### config.mk
export PLATFORM = asap7
export DESIGN_NAME = fdiv_ieee754_seq
export DESIGN_NICKNAME = d
export VERILOG_FILES = /design/src/rtl/fdiv_ieee754_seq.sv
export SDC_FILE = /design/constraint.sdc
export NUM_CORES = 1
export LEC_CHECK = 0
export BUFFER_PORTS_ARGS = -buffer_cell BUFx2_ASAP7_75t_R
export CORE_UTILIZATION = 65
export CORNER = TC
export CTS_CLUSTER_SIZE = 10
export DETAILED_ROUTE_END_ITERATION = 6
export GPL_TIMING_DRIVEN = 0
export PLACE_DENSITY = 0.88
export SYNTH_ARGS = -nofsm -noshare
export SYNTH_HDL_FRONTEND = slang
export SYNTH_SLANG_ARGS = --single-unit
### constraint.sdc
# times in ps, capacitances in fF
create_clock -name clk -period 1220 [get_ports clk]
set_clock_uncertainty 15 [all_clocks]
set_input_delay 305 -clock clk [delete_from_list [all_inputs] [get_ports clk]]
set_output_delay 305 -clock clk [all_outputs]
set_load 2 [all_outputs]
### src/rtl/fdiv_ieee754_seq.sv
// fdiv_ieee754_seq: iterative restoring IEEE-754 divider, one quotient bit per clock.
// Subnormals flush to zero and NaN inputs are not handled. Results truncate by default.
// Defining FDIV_ROUND_NEAREST_EN adds a guard bit, a sticky bit and a round-to-nearest-even
// cycle (ROUND) after NORM.
module fdiv_ieee754_seq #(
   parameter int  EXP_W  = 8,
   parameter int  FRAC_W = 23,
   localparam int W      = 1 + EXP_W + FRAC_W
) (
   input  logic         clk,
   input  logic         rst_n,
   input  logic         in_valid,
   output logic         in_ready,
   input  logic [W-1:0] a,
   input  logic [W-1:0] b,
   output logic         out_valid,
   input  logic         out_ready,
   output logic [W-1:0] out,
   output logic         div_by_zero
);
   localparam int BIAS = 2**(EXP_W-1) - 1;
   localparam int EMAX = 2**EXP_W - 1;
   localparam int ITER = FRAC_W + 2;
`ifdef FDIV_ROUND_NEAREST_EN
   localparam int QW = ITER + 1;   // one extra quotient bit serves as the guard bit
`else
   localparam int QW = ITER;
`endif
   localparam int CW = $clog2(QW);
   localparam int MW = FRAC_W + 1; // mantissa with hidden bit
   localparam int RW = FRAC_W + 2; // partial remainder
   localparam int EW = EXP_W + 2;  // signed exponent arithmetic

   typedef enum logic [2:0] {S_IDLE, S_CALC, S_NORM, S_ROUND, S_DONE} state_t;

   state_t               state, state_nxt;
   logic [CW-1:0]        cnt;
   logic [RW-1:0]        rem, rem_nxt;
   logic [MW-1:0]        fb;
   logic [QW-1:0]        q;
   logic [EXP_W-1:0]     ea, eb;
   logic                 sign, dz, rem_ge, n;
   logic [W-1:0]         res;
   logic signed [EW-1:0] e_c;

   logic [EXP_W-1:0]     a_exp, b_exp;
   logic                 a_zero, b_zero, accept;
   logic [MW-1:0]        fa_in, fb_in;

   assign a_exp       = a[W-2 -: EXP_W];
   assign b_exp       = b[W-2 -: EXP_W];
   assign a_zero      = (a_exp == '0);
   assign b_zero      = (b_exp == '0);
   assign fa_in       = a_zero ? '0 : {1'b1, a[FRAC_W-1:0]};
   assign fb_in       = b_zero ? '0 : {1'b1, b[FRAC_W-1:0]};
   assign in_ready    = (state == S_IDLE);
   assign out_valid   = (state == S_DONE);
   assign accept      = in_valid & in_ready;
   assign out         = res;
   assign div_by_zero = dz;

   // Assemble a result word with underflow flush and overflow-to-infinity.
   function automatic logic [W-1:0] pack(input logic s, input logic signed [EW-1:0] e,
                                         input logic [FRAC_W-1:0] f);
      if (e <= 0)         pack = '0;
      else if (e >= EMAX) pack = {s, {EXP_W{1'b1}}, {FRAC_W{1'b0}}};
      else                pack = {s, e[EXP_W-1:0], f};
   endfunction

   // One restoring step plus the normalisation terms derived from the quotient.
   always_comb begin
      rem_ge  = (rem >= RW'(fb));
      rem_nxt = (rem_ge ? rem - RW'(fb) : rem) << 1;
      n       = q[QW-1];
      e_c     = EW'(ea) - EW'(eb) + EW'(BIAS) - EW'(!n);
   end

`ifdef FDIV_ROUND_NEAREST_EN
   logic signed [EW-1:0] e_r, e_rnd;
   logic [MW-1:0]        mant_r, mant_c;
   logic [MW:0]          sum;
   logic                 grd, stk, grd_c, stk_c, inc;
   logic [FRAC_W-1:0]    frac_rnd;

   // Guard/sticky extraction and round-to-nearest-even with carry-out renormalisation.
   always_comb begin
      mant_c   = n ? q[QW-1:2] : q[QW-2:1];
      grd_c    = n ? q[1] : q[0];
      stk_c    = (n & q[0]) | (|rem);
      inc      = grd & (stk | mant_r[0]);
      sum      = {1'b0, mant_r} + (MW+1)'(inc);
      e_rnd    = e_r + EW'(sum[MW]);
      frac_rnd = sum[MW] ? '0 : sum[FRAC_W-1:0];
   end
`else
   logic [FRAC_W-1:0] frac_t;

   // Drop the leading one; keep the next FRAC_W quotient bits (truncation).
   always_comb begin
      frac_t = n ? q[QW-2:1] : q[QW-3:0];
   end
`endif

   // State register.
   always_ff @(posedge clk or negedge rst_n) begin
      // NOTE: sequential state uses non-blocking assignments so every flop samples pre-edge values.
      if (!rst_n) state <= S_IDLE;
      else        state <= state_nxt;
   end

   // Next-state logic.
   always_comb begin
      // NOTE: default first so no path through the case leaves state_nxt unassigned (no latch).
      state_nxt = state;
      case (state)
         S_IDLE:  if (accept) state_nxt = (a_zero | b_zero) ? S_DONE : S_CALC;
         S_CALC:  if (cnt == '0) state_nxt = S_NORM;
`ifdef FDIV_ROUND_NEAREST_EN
         S_NORM:  state_nxt = S_ROUND;
`else
         S_NORM:  state_nxt = S_DONE;
`endif
         S_ROUND: state_nxt = S_DONE;
         S_DONE:  if (out_ready) state_nxt = S_IDLE;
         default: state_nxt = S_IDLE;
      endcase
   end

   // Datapath: capture at accept, iterate in CALC, form the result in NORM/ROUND.
   always_ff @(posedge clk or negedge rst_n) begin
      // NOTE: datapath registers are reset too, because out must read zero straight out of reset.
      if (!rst_n) begin
         cnt  <= '0;
         rem  <= '0;
         fb   <= '0;
         q    <= '0;
         ea   <= '0;
         eb   <= '0;
         sign <= 1'b0;
         dz   <= 1'b0;
         res  <= '0;
`ifdef FDIV_ROUND_NEAREST_EN
         e_r    <= '0;
         mant_r <= '0;
         grd    <= 1'b0;
         stk    <= 1'b0;
`endif
      end else begin
         case (state)
            S_IDLE: if (accept) begin
               sign <= a[W-1] ^ b[W-1];
               ea   <= a_exp;
               eb   <= b_exp;
               rem  <= RW'(fa_in);
               fb   <= fb_in;
               q    <= '0;
               cnt  <= CW'(QW-1);
               dz   <= b_zero;
               if (b_zero)      res <= {a[W-1] ^ b[W-1], {EXP_W{1'b1}}, {FRAC_W{1'b0}}};
               else if (a_zero) res <= '0;
            end
            S_CALC: begin
               q   <= {q[QW-2:0], rem_ge};
               rem <= rem_nxt;
               cnt <= cnt - 1'b1;
            end
`ifdef FDIV_ROUND_NEAREST_EN
            S_NORM: begin
               e_r    <= e_c;
               mant_r <= mant_c;
               grd    <= grd_c;
               stk    <= stk_c;
            end
            S_ROUND: res <= pack(sign, e_rnd, frac_rnd);
`else
            S_NORM:  res <= pack(sign, e_c, frac_t);
`endif
            S_DONE: if (out_ready) dz <= 1'b0;
            default: ;
         endcase
      end
   end
endmodule

==> summary.txt <==
Run status
  • Status: complete, no violations

Setup path
  • Most frequent CP cell: BUFx2
  • Critical Path End Type: output port
  • CP cell instances: AND3x1 > BUFx2 > BUFx2
  • Crit path DAT: 278 ps
  • Setup slack, reg-to-reg: 701 ps
  • CP max stage delay: 77 ps
  • Worst Path Buf+Inv: 2
  • Crit Path Max Fanout: 10
  • Slowest stage cell, crit path: DFFASRHQNx1
  • Worst Setup Start Kind: flip-flop
  • Top Family by Delay on Critical Path: flip-flops
  • Crit path kind: flip-flop to output port
  • WP data required: 900 ps

Power
  • Pwr dens: 7514 nW/µm²
  • Maximum vdd drop: 0.002413 V
  • Lkg Pwr: 106.5 nW

Synth
  • YS warnings: 1
  • Synth top area share: 0.3923
  • Synth Instances: 880
  • Sequential element share of the synthesized area: 0.3923
  • Most frequent cell after synthesis: DFFASRHQNx1
  • FFs w/ async S/R, synth: 1.000
  • Syn_area_per_cell: 0.1449 µm²
  • Mapped cell area: 127.5 µm²
  • Main flop type after synthesis: DFFASRHQNx1
  • FF+latch count, synth: 132
  • Top post-synthesis cells by count: DFFASRHQNx1 (132), INVx1 (101), AO21x1 (80)
  • Yosys top cell by area: DFFASRHQNx1
  • Most area-consuming cells after synthesis: DFFASRHQNx1 (39%), XNOR2x2 (7.0%), AO21x1 (5.5%)
  • Number of library cell types mapped by synthesis: 45

Route
  • Initial DRC Count: 293
  • Vias per inst: 7.616
  • Final ANT Viol Nets: 0
  • Via count: 9513
  • First-pass DRT Iterations: 4
  • Drt drc: 0
  • Post-Route WL: 2666 µm
  • Routed WL per cell: 2.135 µm

GRT
  • First-pass GRT wire length: 4246 µm
  • GRT Total Usage: 0.1270
  • GRT overflow: 0
  • Largest net degree at the start of global routing: 59
  • Vias in the first global route: 8750

Final layout
  • Nets@finish: 1205
  • ANT cells: 0
  • Layout cell share with drive strength beyond 1: 0.3731
  • Fillers: 950
  • Area Growth Syn to Fin: 18.13%

Clocking
  • CTS tree: built
  • Number of buffers created by CTS: 17
  • H-tree depth: 4
  • Clock transition at path regs: 17 ps
  • Worst skew pair latency: 87 ps
  • Root Driver: BUFx4
  • CTS Sinks: 132
  • Clk buf depth: 2
  • Post-CTS Repair Setup Buffers: 0
  • Post_cts resized: 0
  • Cts hold-fix bufs: 0

Hold path
  • Hold/Removal Path Class: flip-flop to flip-flop

Floorplanning
  • Die W: 16.01 µm
  • Cell Rows: 51
  • Chip Height: 16.01 µm
  • Initial Util: 0.6648
  • Core Footprint: 191.8 µm²
  • Die area: 256.3 µm²
  • # IOs: 103

STA
  • Final period demand of the worst path: 598.0 ps
  • Setup ws final: 622.0 ps
  • Max Slew Vio Count: 0
  • Unrepaired setup endpoints after global routing: false
  • Final hold violations: 0
  • Final Cycle Share: 0.4902
  • Slew @ Worst Pin: 126.2 ps
  • Final setup violation count: 0
  • Setup tns final: 0 ps
  • F_max: 1672 MHz
  • Slew HR: 0.6056

Placed design
  • HPWL after DPL: 2017 µm
  • Placement Setup Slack: 556.1 ps
  • Gpl congestion: 0.5830
  • PortBufs: 102

Run
  • Max_cap viols: 0
-- flip-flops by register name (all words and copies together), names as in the netlist --
name and cells:
eb 8, fb 24, div_by_zero 1, state 3, q 25, out 32
sign 1, rem 25, ea 8, cnt 5
-- layer usage --
metal | vias up | routed length, µm | track usage
M5 | 0 | 65 | 0.03014
M1 | 3490 | - | -
M4 | 77 | 385 | 0.03962
M6 | 0 | 0 | 0
M7 | - | 0 | 0
M2 | 5169 | 889 | 0.2998
M3 | 777 | 1326 | 0.2534
-- path summary, 6_finish.rpt --
check	end	cells after the start	startpoint
worst max-delay path	in_ready	3	state[0]
worst min-delay path	out[4]	1	out[4]
worst max register to register	rem[6]	13	rem[0]
worst min register to register	out[4]	1	out[4]
max in group asynchronous	q[11]	3	rst_n
min in group asynchronous	fb[10]	1	rst_n
-- power by group --
| group | switching [mW] | total (mW) | internal, mW |
|---|---|---|---|
| logic | 0.341 | 0.726 | 0.385 |
| registers | 0.0656 | 0.269 | 0.204 |
| clock network | 0.0645 | 0.137 | 0.0721 |
| total | 0.472 | 1.13 | 0.661 |
-- cells by family after synthesis --
family | synth area share
compound gates | 0.2996
simple gates | 0.1473
buf+inv | 0.06642
flops | 0.3923
xor+xnor | 0.07682
fa+ha+maj | 0.01715
other cells | 0.0003429
-- final cells by class --
class	count	area (µm²)	share of cell area
Multi-Input combinational cell	597	68.99	0.4579
Sequential cell	132	50.04	0.3321
Timing Repair Buffer	104	8.223	0.05458
Tie cell	132	5.774	0.03832
Inverter	104	4.622	0.03068
Buffer	46	3.849	0.02555
Clock buffer	19	3.776	0.02506
Tap cell	102	2.974	0.01974
Clock inverter	13	2.420	0.01606
-- worst reg2reg max path, delay by kind of cell, from the launching register on --
| kind | cells | stage delay [ps] |
|---|---|---|
| and+or+nand+nor | 3 | 100 |
| AOI/OAI and AO/OA | 4 | 102 |
| adders and majority gates | 4 | 133 |
| buffers and inverters | 2 | 73 |
| DFF | 1 | 77 |
-- through the flow --
step           utilization  instance area (µm²)  hold slack [ps]  cells  power (mW)
6_report            0.7854                150.7            41.09   1249       1.132
5_1_grt             0.7854                150.7            42.63   1249       1.168
4_1_cts             0.7854                150.7            41.39   1249       1.128
3_5_place_dp        0.7531                144.5            41.89   1217      0.9881
3_3_place_gp        0.7490                143.7            41.65   1215      0.9770
2_1_floorplan            -                133.3            39.76   1011      0.8988
-- layout by cell type (no fill, tap or decap), types with 4 or more instances in the layout --
master	Yosys	layout
AND2x2	76	76
AO221x1	4	4
BUFx2	40	141
OR4x1	6	6
AO32x1	16	16
OA22x2	5	5
AND4x1	7	7
OR3x1	19	19
OA31x2	4	4
DFFASRHQNx1	132	132
XNOR2x2	56	56
INVx6	0	4
AOI21x1	14	14
OA222x2	8	8
AOI211x1	9	9
BUFx10	0	18
NAND2x1	24	24
AO21x1	80	80
OAI21x1	22	22
AO22x1	35	35
OA211x2	17	17
OA21x2	40	40
OAI22x1	48	48
MAJx2	12	12
NOR2x1	14	14
XOR2x2	4	4
AND3x1	35	35
AOI22x1	8	8
TIEHIx1	1	132
INVx1	101	101
OR2x2	14	14
Note: power is estimated with default switching activity, not from simulation.
